**src/rtl/mul_pkg.sv**
```systemverilog
// Shared definitions for the sequential shift-add multiplier: op codes, FSM
// states, widths and the flag bundle.
package mul_pkg;

  localparam int unsigned ITER  = 32;
  localparam int unsigned OP_W  = 32;
  localparam int unsigned ACC_W = 2 * OP_W;
  localparam int unsigned RA_W  = 4;

  typedef enum logic [1:0] {
    OP_MUL   = 2'b00,
    OP_UMULL = 2'b01,
    OP_SMULL = 2'b10,
    OP_RSVD  = 2'b11
  } op_e;

  typedef enum logic [2:0] {
    ST_IDLE  = 3'd0,
    ST_CALC  = 3'd1,
    ST_WR_LO = 3'd2,
    ST_WR_HI = 3'd3,
    ST_DONE  = 3'd4
  } state_e;

  typedef struct packed {
    logic n;
    logic z;
    logic c;
    logic v;
  } flags_t;

  // Two's-complement magnitude; 0x80000000 maps to itself, read as unsigned.
  function automatic logic [OP_W-1:0] mag(input logic [OP_W-1:0] x);
    return x[OP_W-1] ? OP_W'(~x + 1'b1) : x;
  endfunction

endpackage

```
**src/rtl/mul_shift_add.sv**
```systemverilog
// Radix-2 shift-add datapath: operand shift registers and 64-bit accumulator.
// product includes the step being taken this cycle so the final value is
// visible on the same edge that retires the last iteration.
module mul_shift_add
  import mul_pkg::*;
#(
  parameter int unsigned W = OP_W
) (
  input  logic           clk,
  input  logic           reset,
  input  logic           clear,
  input  logic           step,
  input  logic [W-1:0]   a,
  input  logic [W-1:0]   b,
  output logic [2*W-1:0] product
);

  logic [2*W-1:0] mcand_q;
  logic [W-1:0]   mplier_q;
  logic [2*W-1:0] acc_q;
  logic [2*W-1:0] addend;
  logic [2*W-1:0] acc_sum;

  assign addend  = mplier_q[0] ? mcand_q : '0;
  assign acc_sum = acc_q + addend;
  assign product = step ? acc_sum : acc_q;

  always_ff @(posedge clk or posedge reset) begin
    if (reset) begin
      mcand_q  <= '0;
      mplier_q <= '0;
      acc_q    <= '0;
    end else if (clear) begin
      mcand_q  <= {W'(0), a};
      mplier_q <= b;
      acc_q    <= '0;
    end else if (step) begin
      mcand_q  <= {mcand_q[2*W-2:0], 1'b0};
      mplier_q <= {1'b0, mplier_q[W-1:1]};
      acc_q    <= acc_sum;
    end
  end

endmodule

```
**src/rtl/mul_seq.sv**
```systemverilog
// Sequential multiplier (MUL/UMULL/SMULL) that writes its result through a
// register-file write port and reports N/Z flags.
module mul_seq
  import mul_pkg::*;
#(
  parameter int unsigned ITER = mul_pkg::ITER
) (
  input  logic              clk,
  input  logic              reset,
  input  logic              start,
  input  logic [1:0]        op,
  input  logic [OP_W-1:0]   a,
  input  logic [OP_W-1:0]   b,
  input  logic [RA_W-1:0]   rd_lo,
  input  logic [RA_W-1:0]   rd_hi,
  output logic              busy,
  output logic              done,
  output logic              reg_we,
  output logic [RA_W-1:0]   reg_wa,
  output logic [OP_W-1:0]   reg_wd,
  output logic [3:0]        flags
);

  localparam int unsigned CNT_W = (ITER > 1) ? $clog2(ITER) : 1;

  state_e             state_q, state_d;
  logic [CNT_W-1:0]   cnt_q;
  op_e                op_q, op_dec;
  logic               sign_q;
  logic [RA_W-1:0]    rd_lo_q, rd_hi_q;
  flags_t             flags_q, flags_d;

  logic               clear, step, is_long;
  logic [OP_W-1:0]    a_in, b_in;
  logic [ACC_W-1:0]   raw, prod;

  logic               busy_d, done_d, reg_we_d;
  logic [RA_W-1:0]    reg_wa_d;
  logic [OP_W-1:0]    reg_wd_d;

  // Reserved encoding behaves as plain MUL.
  always_comb begin
    op_dec = OP_MUL;
    if (op == OP_UMULL)      op_dec = OP_UMULL;
    else if (op == OP_SMULL) op_dec = OP_SMULL;
  end

  assign a_in    = (op_dec == OP_SMULL) ? mag(a) : a;
  assign b_in    = (op_dec == OP_SMULL) ? mag(b) : b;
  assign is_long = (op_q == OP_UMULL) || (op_q == OP_SMULL);
  assign prod    = (op_q == OP_SMULL && sign_q) ? ACC_W'(~raw + 1'b1) : raw;

  mul_shift_add #(.W(OP_W)) u_dp (
    .clk     (clk),
    .reset   (reset),
    .clear   (clear),
    .step    (step),
    .a       (a_in),
    .b       (b_in),
    .product (raw)
  );

  always_ff @(posedge clk or posedge reset) begin
    if (reset) state_q <= ST_IDLE;
    else       state_q <= state_d;
  end

  // Next state, datapath control and next values of the registered outputs.
  always_comb begin
    state_d  = state_q;
    clear    = 1'b0;
    step     = 1'b0;
    flags_d  = flags_q;
    case (state_q)
      ST_IDLE: begin
        if (start) begin
          state_d = ST_CALC;
          clear   = 1'b1;
        end
      end
      ST_CALC: begin
        step = 1'b1;
        if (cnt_q == CNT_W'(ITER - 1)) state_d = ST_WR_LO;
      end
      ST_WR_LO: state_d = is_long ? ST_WR_HI : ST_DONE;
      ST_WR_HI: state_d = ST_DONE;
      ST_DONE:  state_d = ST_IDLE;
      default:  state_d = ST_IDLE;
    endcase

    busy_d   = (state_d != ST_IDLE);
    done_d   = (state_d == ST_DONE);
    reg_we_d = 1'b0;
    reg_wa_d = '0;
    reg_wd_d = '0;
    if (state_d == ST_WR_LO) begin
      reg_we_d  = 1'b1;
      reg_wa_d  = rd_lo_q;
      reg_wd_d  = prod[OP_W-1:0];
      flags_d.c = 1'b0;
      flags_d.v = 1'b0;
      if (is_long) begin
        flags_d.n = prod[ACC_W-1];
        flags_d.z = (prod == '0);
      end else begin
        flags_d.n = prod[OP_W-1];
        flags_d.z = (prod[OP_W-1:0] == '0);
      end
    end else if (state_d == ST_WR_HI) begin
      reg_we_d = 1'b1;
      reg_wa_d = rd_hi_q;
      reg_wd_d = prod[ACC_W-1:OP_W];
    end
  end

  always_ff @(posedge clk or posedge reset) begin
    if (reset) begin
      cnt_q   <= '0;
      op_q    <= OP_MUL;
      sign_q  <= 1'b0;
      rd_lo_q <= '0;
      rd_hi_q <= '0;
    end else if (clear) begin
      cnt_q   <= '0;
      op_q    <= op_dec;
      sign_q  <= (op_dec == OP_SMULL) && (a[OP_W-1] ^ b[OP_W-1]);
      rd_lo_q <= rd_lo;
      rd_hi_q <= rd_hi;
    end else if (step) begin
      cnt_q   <= cnt_q + 1'b1;
    end
  end

  always_ff @(posedge clk or posedge reset) begin
    if (reset) begin
      busy    <= 1'b0;
      done    <= 1'b0;
      reg_we  <= 1'b0;
      reg_wa  <= '0;
      reg_wd  <= '0;
      flags_q <= '0;
    end else begin
      busy    <= busy_d;
      done    <= done_d;
      reg_we  <= reg_we_d;
      reg_wa  <= reg_wa_d;
      reg_wd  <= reg_wd_d;
      flags_q <= flags_d;
    end
  end

  assign flags = flags_q;

endmodule

```
**config.mk**
```make
export PLATFORM = asap7
export DESIGN_NAME = mul_seq
export DESIGN_NICKNAME = d
export VERILOG_FILES = /design/src/rtl/mul_pkg.sv /design/src/rtl/mul_shift_add.sv /design/src/rtl/mul_seq.sv
export SDC_FILE = /design/constraint.sdc
export NUM_CORES = 1
export LEC_CHECK = 0
export ABC_AREA = 1
export BUFFER_PORTS_ARGS = -buffer_cell BUFx2_ASAP7_75t_R
export CORE_MARGIN = 2
export CORE_UTILIZATION = 50
export CORNER = TC
export CTS_BUF_LIST = BUFx16f_ASAP7_75t_R
export CTS_CLUSTER_DIAMETER = 8
export DETAILED_ROUTE_END_ITERATION = 6
export GPL_TIMING_DRIVEN = 1
export HOLD_SLACK_MARGIN = 5.0
export PLACE_DENSITY_LB_ADDON = 0.08
export RECOVER_POWER = 50
export SKIP_CTS_REPAIR_TIMING = 1
export SYNTH_ARGS = -nofsm -noshare
export SYNTH_HDL_FRONTEND = slang
export SYNTH_SLANG_ARGS = --single-unit
```
**constraint.sdc**
```tcl
# times in ps, capacitances in fF
create_clock -name clk -period 950 [get_ports clk]
set_clock_uncertainty 20 [all_clocks]
set_input_delay 0 -clock clk [delete_from_list [all_inputs] [get_ports clk]]
set_output_delay 0 -clock clk [all_outputs]
set_load 5 [all_outputs]
```
==> flow_summary.json, run 1 <==
{
  "initial_core_util_pct": 50.8,
  "status": "finished with violations",
  "tightestPinTransition_ps": 547,
  "grt_pass1_wl_um": 12900,
  "cp_slowest_stage_delay_ps": 76,
  "drt_iter0_markers": 408,
  "wl_per_cell_um": 2.34,
  "drc_errors": 0,
  "worstSetupEndpointType": "flip-flop",
  "ys_seq_elements": 218,
  "hold_class": "input pin to flip-flop",
  "clk_pin_slew_worst_paths_ps": 17,
  "setup_viol": 0,
  "drv_cap": 1,
  "synth_ff_type": "DFFASRHQNx1",
  "numPortBuffers": 117,
  "fillers": 3711,
  "finalCritPeriodShare_pct": 83.7,
  "clk_latency_ps": 83,
  "fin_hold_ws_ps": 5.20,
  "finalWeightedCongestion": 0.659,
  "cts_tree": "done",
  "pre_cts_ws_ps": 172,
  "leakage_nw": 296,
  "yosys-top-cells-count": "INVx1, NOR2x1, NAND2x1",
  "synth_most_common_cell": "INVx1",
  "coreArea_um2": 665,
  "hold_viol_final": 0,
  "grt_start_max_net_pins": 108,
  "syn_area_um2": 338,
  "finalMaxSlewViolations": 108,
  "grt_pass1_vias": 22823,
  "diodes": 0,
  "drive_above_1_share_pct": 25.6,
  "yosys.area.top_type_share_pct": 24.5,
  "setup_slack_ps": 155,
  "path_cells": "BUFx6f, NOR2x1, NAND2x1, FAx1, AO21x1, AOI21x1, NAND2x1, NOR2x1, NAND2x2, NOR2x2, NAND3x2, NOR2x2, NAND2x1, NOR2x1, NAND3x1, OAI21x1, NAND3x1, XNOR2x2, NOR2x1, NAND3x1, NOR2x1, AOI21x1, OAI21x1",
  "cts_max_level": 1,
  "cts_inserted_buffers": 24,
  "via_per_inst": 7.12,
  "place_inst": 3409,
  "rsz0062_at_grt": "false",
  "area_delta_synth_final_pct": 17.0,
  "hold_path_depth": 7,
  "ctsRootBufferMaster": "BUFx16f",
  "ant_nets": 0,
  "dieHeight_um": 30.0,
  "clkSinkCount": 218,
  "ys_warn_count": 1,
  "synth_top_area_cell": "DFFASRHQNx1",
  "hpwlAfterDp_um": 7160,
  "grt_usage_pct": 11.2,
  "synth_cell_types": 42,
  "postRouteWirelength_um": 8910,
  "drtPass1Iterations": 4,
  "post-route-util_pct": 59.5,
  "clockBufferDepth": 3,
  "final_cells": 3807,
  "p_per_area_nw_per_um2": 6770,
  "postSynthCellCount": 2912,
  "synth.avg_cell_area_um2": 0.116,
  "critPathRequiredTime_ps": 984,
  "vias": 27087,
  "crit_path_top_delay_cell": "DFFASRHQNx1",
  "ios": 120,
  "chipWidth_um": 30.0,
  "nNetsFinal": 3629,
  "violations": "max-capacitance violations, max-slew violations",
  "grt-ovfl-total": 0,
  "crit_type": "flip-flop to flip-flop",
  "synthTopCellsByArea": "DFFASRHQNx1, NOR2x1, NAND2x1",
  "cp-start-kind": "flip-flop",
  "async_reset_ff_share_pct": 100,
  "multi_input_area_um2": 226,
  "ir_worst_vdd_mv": 2.91,
  "max_slew_margin_pct": -71.1,
  "path_common_cell": "NOR2x1",
  "rows": 95,
  "fin_tns_setup_ps": 0,
  "fin_crit_ps": 795,
  "r2r_cells": 23,
  "worstPathMaxFanout": 25,
  "ys_seq_area_share_pct": 24.5,
  "dieArea_um2": 900,
  "worst-endpoint-arrival_ps": 829,
  "seq_area_um2": 82.6,
  "max_freq_ghz": 1.26
}
-- where the power goes --
part	switching [mW]	internal (mW)
clock	0.161	0.202
combinational	1.15	0.721
sequential	0.0862	0.355
-- flip-flops by register name, indices dropped and copies added (netlist names) --
register,flops
sign_q,1
done,1
u_dp.mplier_q,32
busy,1
reg_wa,4
reg_wd,32
rd_hi_q,4
rd_lo_q,4
u_dp.acc_q,64
flags,2
op_q,2
cnt_q,5
state_q,1
reg_we,1
u_dp.mcand_q,64
-- cells by family after synthesis --
| logic type | after synthesis | share of synthesized area [%] |
|---|---|---|
| and+or+nand+nor | 1142 | 31.7 |
| other | 2 | 0.0259 |
| DFF | 218 | 24.5 |
| AOI/OAI and AO/OA | 753 | 25.1 |
| xor gates and xnor gates | 208 | 9.88 |
| buffers and inverters | 587 | 8.80 |
| adders and majority gates | 2 | 0.0992 |
-- layout by cell type (no fill, tap or decap), drive strengths merged --
cell         n
AND3        45
AO21       124
AO22        17
CKINVDC     10
TIEHI      218
FA           1
OAI21      218
NAND2      407
XOR2       190
INV        501
MAJ          1
NAND3       42
OA211        1
AO31         1
AO32        88
BUF        515
DFFASRHQN  218
TIELO        2
AND4         4
OR5          2
OA21        36
AOI221       1
OAI22       10
AOI21      244
OR3         31
AO221       11
OR2          9
OA22         1
XNOR2       18
AOI22        1
NOR3        23
OR4          4
NOR2       495
AND2        80
-- metrics by stage --
stage	instance area [um2]	power, mW
global placement	357	2.22
floorplan	348	2.02
CTS	370	2.60
finish	395	2.68
global route	395	2.78
detailed placement	357	2.24
-- layer usage --
| metal | up-vias | wire, um | track usage (%) |
|---|---|---|---|
| M7 | - | 0 | 0 |
| M5 | 0 | 217 | 2.00 |
| M1 | 10362 | - | - |
| M4 | 146 | 961 | 2.92 |
| M6 | 0 | 0 | 0 |
| M3 | 1468 | 4280 | 22.0 |
| M2 | 15111 | 3450 | 27.7 |
-- critical path, delay by kind of cell, from the launching register on --
| kind | cells | cell delay (ps) |
|---|---|---|
| AOI/OAI and AO/OA | 5 | 114 |
| DFF | 1 | 76 |
| buffers and inverters | 1 | 35 |
| xor gates and xnor gates | 1 | 42 |
| and+or+nand+nor | 15 | 366 |
| adders and majority gates | 1 | 72 |
-- worst paths after layout --
path | slack [ps] | from | endpoint
min reg2reg | 38 | rd_lo_q[3]$_DFFE_PP0P_ | reg_wa[3]$_DFF_PP0_
max reg2reg | 155 | u_dp.mplier_q[0]$_DFFE_PP0P_ | flags[2]$_DFFE_PP0P_
max in group asynchronous | 647 | reset | u_dp.acc_q[4]$_DFF_PP0_
min in group asynchronous | 66 | reset | u_dp.mcand_q[56]$_DFFE_PP0P_
max | 155 | u_dp.mplier_q[0]$_DFFE_PP0P_ | flags[2]$_DFFE_PP0P_
min | 5 | op[0] | op_q[1]$_DFFE_PP0P_
-- area by class of cell --
type                    instances  share of cell area [%]
multi-input cells            2105                    57.0
flip-flops and latches        218                    20.9
clock buffers                  25                    2.03
well taps                     238                    1.75
inverters                     492                    5.48
clock inverters                19                    1.24
tie cells                     220                    2.43
repair buffers                490                    9.14
Power figures use the tool's default switching activity.
==> run 2, diff against run 1 <==
--- a/config.mk
+++ b/config.mk
@@ -5,7 +5,7 @@
 export SDC_FILE = /design/constraint.sdc
 export NUM_CORES = 1
 export LEC_CHECK = 0
-export ABC_AREA = 1
+export ABC_AREA = 0
 export BUFFER_PORTS_ARGS = -buffer_cell BUFx2_ASAP7_75t_R
 export CORE_MARGIN = 2
 export CORE_UTILIZATION = 50
==> constraint.sdc (replaced) <==
# times in ps, capacitances in fF
create_clock -name clk -period 730 [get_ports clk]
set_clock_uncertainty 20 [all_clocks]
set_input_delay 0 -clock clk [delete_from_list [all_inputs] [get_ports clk]]
set_output_delay 0 -clock clk [all_outputs]
set_load 5 [all_outputs]
==> run 2 against run 1 <==
Effect of this change: the flow finishes with violations (max-slew violations, negative setup slack); sequential power grew 54%; clock power up 50%; synthesized cell count down 0.69%; hold slack better by 1.9 ps; critical path depth stayed put; first-iteration DRC count rose by 110%; sequential share of layout area decreased by 4.0 points; clock-buffer cell count up 4; area after synthesis up 9.0%; final area grew 24%; critical path type unchanged; largest cell class unchanged.
==> flow_summary.json, run 2 <==
{
  "crit_type": "flip-flop to flip-flop",
  "drtPass1Iterations": 4,
  "layout_commonest_cell": "BUFx3",
  "status": "finished with violations",
  "drt_iter0_markers": 848,
  "finalMaxSlewViolations": 221,
  "async_reset_ff_share_pct": 100,
  "path_cells": "BUFx6f, BUFx4f, BUFx16f, OR5x1, AO33x2, AO221x2, BUFx3, AO21x1, AOI221x1, BUFx3, NOR3x1, OR3x1, XNOR2x2, OA211x2, AND5x2, BUFx3, NOR2x1, XNOR2x2, OR4x1, OR5x1, OR5x1, OAI21x1, AO22x2",
  "clockBufferDepth": 3,
  "grt_pass1_wl_um": 16300,
  "cts_inserted_buffers": 29,
  "synth_top_area_cell": "DFFASRHQNx1",
  "max_freq_ghz": 1.20,
  "grt_usage_pct": 13.2,
  "grt_start_max_net_pins": 79,
  "reg_top3": "u_dp.acc_q (64), u_dp.mcand_q (64)",
  "max_slew_margin_pct": -30.4,
  "crit_path_top_delay_cell": "DFFASRHQNx1",
  "synthTopCellsByArea": "DFFASRHQNx1, XNOR2x2, AO21x1",
  "post-route-util_pct": 67.7,
  "area_delta_synth_final_pct": 32.8,
  "worstSetupEndpointType": "flip-flop",
  "rows": 99,
  "dieHeight_um": 31.1,
  "drive_above_1_share_pct": 52.5,
  "tightestPinTransition_ps": 417,
  "ant_nets": 0,
  "ir_worst_vdd_mv": 4.84,
  "grt-ovfl-total": 0,
  "fillers": 3766,
  "layout_common_cells": "BUFx3, BUFx2, DFFASRHQNx1, TIEHIx1, AO21x1",
  "m4_length_um": 1410,
  "fin_tns_setup_ps": -316,
  "clk_pin_slew_worst_paths_ps": 15,
  "coreArea_um2": 723,
  "worst-endpoint-arrival_ps": 873,
  "ios": 120,
  "finalWeightedCongestion": 0.667,
  "grt_pass1_vias": 28404,
  "fin_crit_ps": 833,
  "ys_seq_elements": 218,
  "synth.avg_cell_area_um2": 0.127,
  "finalCritPeriodShare_pct": 114,
  "yosys.area_share.adder_pct": 1.23,
  "final_cells": 4377,
  "setup_slack_ps": -103,
  "drv_cap": 0,
  "via_per_inst": 8.03,
  "ys_warn_count": 1,
  "route.layer.m2.wl_um": 4020,
  "wl_per_cell_um": 2.68,
  "hpwlAfterDp_um": 9060,
  "clk_latency_ps": 84,
  "violations": "max-slew violations, negative setup slack",
  "ys_seq_area_share_pct": 22.4,
  "nNetsFinal": 4184,
  "hold_class": "input pin to flip-flop",
  "initial_core_util_pct": 51.0,
  "synthSimpleGateAreaFrac_pct": 28.1,
  "dr_wl_m3_um": 5950,
  "pre_cts_ws_ps": -105,
  "cts_max_level": 1,
  "fin_hold_ws_ps": 7.08,
  "vias": 35157,
  "r2r_cells": 23,
  "cp-start-kind": "flip-flop",
  "leakage_nw": 449,
  "diodes": 0,
  "ctsRootBufferMaster": "BUFx16f",
  "yosys.area.top_type_share_pct": 22.4,
  "hold_path_depth": 7,
  "synth_cell_types": 56,
  "postSynthCellCount": 2892,
  "worstPathMaxFanout": 23,
  "rsz0062_at_grt": "true",
  "numPortBuffers": 117,
  "chipWidth_um": 31.1,
  "postRouteWirelength_um": 11700,
  "place_inst": 3938,
  "hold_viol_final": 0,
  "yosys.area_share.xor_xnor_pct": 11.5,
  "cp_slowest_stage_delay_ps": 72,
  "r2r_slack_ps": -103,
  "drc_errors": 0,
  "clkSinkCount": 218,
  "synth_ff_type": "DFFASRHQNx1",
  "syn_area_um2": 369,
  "synth_comb_area_leader": "compound AO/OA/AOI/OAI gates",
  "setup_viol": 10,
  "cts_tree": "done",
  "yosys-top-cells-count": "DFFASRHQNx1, AO21x1, XNOR2x2",
  "synth_most_common_cell": "DFFASRHQNx1",
  "critPathRequiredTime_ps": 770,
  "dieArea_um2": 970,
  "synth-compound-area-share_pct": 29.6,
  "p_per_area_nw_per_um2": 10500
}
[run 2: cell count changes after synthesis, moves of 74 or more]
cell	change
OA21x2	+103
OR2x2	+116
XNOR2x2	+183
NAND2x1	-254
OAI21x1	-155
AO21x1	+83
XOR2x2	-130
INVx1	-315
NOR2x1	-328
BUFx2	+104
OR3x1	+132
OR4x1	+96
AOI21x1	-172
AO32x1	-74
[run 2: critical path: cells and delay by family (launching register included)]
family | cells | cell delay (ps)
and+or+nand+nor | 8 | 260
xor gates and xnor gates | 2 | 69
DFF | 1 | 72
buffers and inverters | 6 | 149
AOI/OAI and AO/OA | 7 | 228
[run 2: cells by family after synthesis]
family	Yosys count
compound gates	871
fa+ha+maj	34
other cells	2
buf+inv	410
simple gates	1094
xor+xnor	263
flops	218
[run 2: per-layer routing]
metal,vias to the layer above,part of all wire (%),track usage (%)
M3,2593,51,27.4
M7,-,0,0
M6,0,0,0
M1,12722,-,-
M5,0,3.0,2.83
M4,274,12,2.64
M2,19568,34,31.0
[run 2: final cells by class]
class                      instances  area, um2  share of cell area, %
multi-input combinational       2262        262                   53.5
clock inverter                    25       6.43                   1.31
sequential                       218       82.6                   16.9
tie                              220       9.62                   1.97
clock buffer                      29       9.30                   1.90
timing repair buffer            1200        105                   21.4
inverter                         175       7.68                   1.57
tap                              248       7.23                   1.48
[run 2: power by group]
group	total [mW]	switching (mW)	internal, mW
Clock	0.545	0.238	0.307
Combinational	3.93	1.88	2.05
Sequential	0.678	0.164	0.514
Total	5.15	2.28	2.87
[run 2: path summary, 6_finish.rpt]
check	start	end
worst max-delay path	u_dp.mplier_q[0]$_DFFE_PP0P_	flags[2]$_DFFE_PP0P_
worst max register to register	u_dp.mplier_q[0]$_DFFE_PP0P_	flags[2]$_DFFE_PP0P_
worst min-delay path	b[15]	u_dp.mplier_q[15]$_DFFE_PP0P_
worst min register to register	rd_hi_q[1]$_DFFE_PP0P_	reg_wa[1]$_DFF_PP0_
max in group asynchronous	reset	u_dp.acc_q[22]$_DFF_PP0_
min in group asynchronous	reset	reg_wd[12]$_DFF_PP0_
[run 2: metrics by stage]
step / power, mW / instance area (um2)
floorplan: 3.25 / 380
detailed placement: 4.33 / 441
global route: 5.29 / 490
finish: 5.15 / 490
CTS: 4.89 / 457
global placement: 4.30 / 441
==> run 3, diff against run 2 <==
==> constraint.sdc (replaced) <==
# times in ps, capacitances in fF
create_clock -name clk -period 765 [get_ports clk]
set_clock_uncertainty 20 [all_clocks]
set_input_delay 0 -clock clk [delete_from_list [all_inputs] [get_ports clk]]
set_output_delay 0 -clock clk [all_outputs]
set_load 5 [all_outputs]
==> run 3 against run 2 <==
Effect of this change: the flow still finishes with violations (max-slew violations, negative setup slack); combinational power decreased by 9.2%; wire length is 1.6% lower; global-route usage shrank 0.16 points; first-iteration DRC count shrank 7.2%; flip-flop and latch count stayed put; setup slack better by 42 ps.
==> flow_summary.json, run 3 (synthesis gave the netlist of run 2 again) <==
{
  "clockBufferDepth": 3,
  "wl_per_cell_um": 2.70,
  "hold_class": "input pin to flip-flop",
  "p_sw_mw": 2.10,
  "drive_above_1_share_pct": 50.7,
  "clkSinkCount": 218,
  "postRouteWirelength_um": 11600,
  "worstPathMaxFanout": 7,
  "hold_viol_final": 0,
  "p_per_area_nw_per_um2": 9890,
  "rsz0062_at_grt": "true",
  "nNetsFinal": 4078,
  "p_int_mw": 2.61,
  "area_delta_synth_final_pct": 29.3,
  "status": "finished with violations",
  "hold_start": "a[25]",
  "path_cells": "BUFx6f, BUFx10, BUFx12f, OR5x1, BUFx3, AO33x2, OR3x1, OR2x2, AOI221x1, OR4x1, AOI21x1, XNOR2x2, AND5x1, AND5x2, BUFx3, NOR2x1, XNOR2x2, OR4x1, OR5x1, OR5x1, OAI21x1, AO22x2",
  "final_cells": 4271,
  "hold_path_depth": 7,
  "grt_pass1_vias": 28317,
  "reg_top3": "u_dp.acc_q (64), u_dp.mcand_q (64)",
  "r2r_slack_ps": -60,
  "ant_nets": 0,
  "seq_power_share_pct": 13.9,
  "finalCritPeriodShare_pct": 108,
  "grt-ovfl-total": 0,
  "crit_type": "flip-flop to flip-flop",
  "coreArea_um2": 723,
  "drv_cap": 0,
  "clock_power_share_pct": 10.3,
  "ctsRootBufferMaster": "BUFx16f",
  "dieArea_um2": 970,
  "vias": 34304,
  "finalMaxSlewViolations": 164,
  "fin_tns_setup_ps": -162,
  "cp-start-kind": "flip-flop",
  "max_freq_ghz": 1.21,
  "ios": 120,
  "fin_crit_ps": 825,
  "cts_tree": "done",
  "violations": "max-slew violations, negative setup slack",
  "setup_slack_ps": -60.2,
  "via_per_inst": 8.03,
  "fillers": 3789,
  "layout_commonest_cell": "BUFx3",
  "dieHeight_um": 31.1,
  "r2r-start": "u_dp.mplier_q[0]$_DFFE_PP0P_",
  "crit_path_top_delay_cell": "DFFASRHQNx1",
  "chipWidth_um": 31.1,
  "diodes": 0,
  "initial_core_util_pct": 51.0,
  "tightestPinTransition_ps": 447,
  "r2r-end": "flags[2]$_DFFE_PP0P_",
  "p_comb_share_pct": 75.8,
  "ir_worst_vdd_mv": 4.12,
  "hpwlAfterDp_um": 8880,
  "swShare_pct": 44.6,
  "critPathRequiredTime_ps": 807,
  "cts_inserted_buffers": 29,
  "worstSetupEndpointType": "flip-flop",
  "clk_latency_ps": 86,
  "grt_start_max_net_pins": 82,
  "path_common_cell": "OR5x1",
  "clk_pin_slew_worst_paths_ps": 14,
  "max_slew_margin_pct": -39.8,
  "cts_max_level": 1,
  "r2r_cells": 22,
  "cp_slowest_stage_delay_ps": 60,
  "leakage_nw": 431,
  "whs_endpoint": "u_dp.mcand_q[25]$_DFFE_PP0P_",
  "grt_usage_pct": 13.0,
  "numPortBuffers": 117,
  "layout_common_cells": "BUFx3, BUFx2, DFFASRHQNx1, TIEHIx1, AO21x1",
  "drtPass1Iterations": 4,
  "worst-endpoint-arrival_ps": 867,
  "rows": 99,
  "setup_viol": 3,
  "drt_iter0_markers": 787,
  "drc_errors": 0,
  "finalWeightedCongestion": 0.639,
  "place_inst": 3835,
  "grt_pass1_wl_um": 16100
}
run 3: cell count changes in the layout (fill, tap and decap cells not counted), moves of 4 or more:
| cell | delta |
|---|---|
| BUFx2 | +9 |
| AO22x2 | -8 |
| BUFx4f | -4 |
| AND3x1 | +4 |
| AO22x1 | +8 |
| NOR2x1 | +6 |
| BUFx3 | -110 |
| NOR2x2 | -6 |
run 3: layer usage:
layer	up-vias	global-route usage, %	wire (um)
M7	-	0	0
M5	2	2.41	319
M3	2504	27.9	5960
M1	12510	-	-
M4	247	2.71	1290
M6	0	0	0
M2	19041	29.8	3980
run 3: critical path, delay by kind of cell (launching register included):
kind	cells	cell delay [ps]
AOI/OAI and AO/OA	5	132
and+or+nand+nor	10	379
DFF	1	60
xor gates and xnor gates	2	67
buffers and inverters	5	125
run 3: stage by stage:
stage          utilization [%]  power (mW)  worst slack, ps  hold WS, ps  instance area, um2
6_report                  65.9        4.71            -60.2         8.98                 477
5_1_grt                   65.9        4.84            -68.1         6.14                 477
4_1_cts                   61.7        4.50            -74.2        -87.8                 446
3_5_place_dp              59.7        4.01            -61.6         7.28                 432
3_3_place_gp              59.7        3.98            -53.0         7.26                 432
2_1_floorplan                -        3.10             -203        -11.2                 380
run 3: worst max-delay path by stage:
stage                            startpoint                   end
4_1_cts        u_dp.mplier_q[0]$_DFFE_PP0P_  flags[2]$_DFFE_PP0P_
3_5_place_dp   u_dp.mplier_q[0]$_DFFE_PP0P_  flags[2]$_DFFE_PP0P_
2_1_floorplan  u_dp.mplier_q[0]$_DFFE_PP0P_  flags[2]$_DFFE_PP0P_
3_3_place_gp   u_dp.mplier_q[0]$_DFFE_PP0P_  flags[2]$_DFFE_PP0P_
5_1_grt        u_dp.mplier_q[0]$_DFFE_PP0P_  flags[2]$_DFFE_PP0P_
6_report       u_dp.mplier_q[0]$_DFFE_PP0P_  flags[2]$_DFFE_PP0P_
run 3: area by class of cell:
cell class | count | area [um2] | area share, %
multi-input combinational | 2262 | 261 | 54.7
inverter | 175 | 7.68 | 1.61
sequential | 218 | 82.6 | 17.3
timing repair buffer | 1094 | 94.6 | 19.9
tie | 220 | 9.62 | 2.02
tap | 248 | 7.23 | 1.52
clock buffer | 29 | 9.30 | 1.95
clock inverter | 25 | 4.62 | 0.970
run 3: power groups by stage:
stage	Combinational (mW)	Sequential, mW	Clock, mW
6_report	3.57	0.655	0.485
5_1_grt	3.67	0.664	0.502
4_1_cts	3.36	0.653	0.488
3_5_place_dp	3.35	0.658	0
3_3_place_gp	3.33	0.655	0
2_1_floorplan	2.52	0.580	0
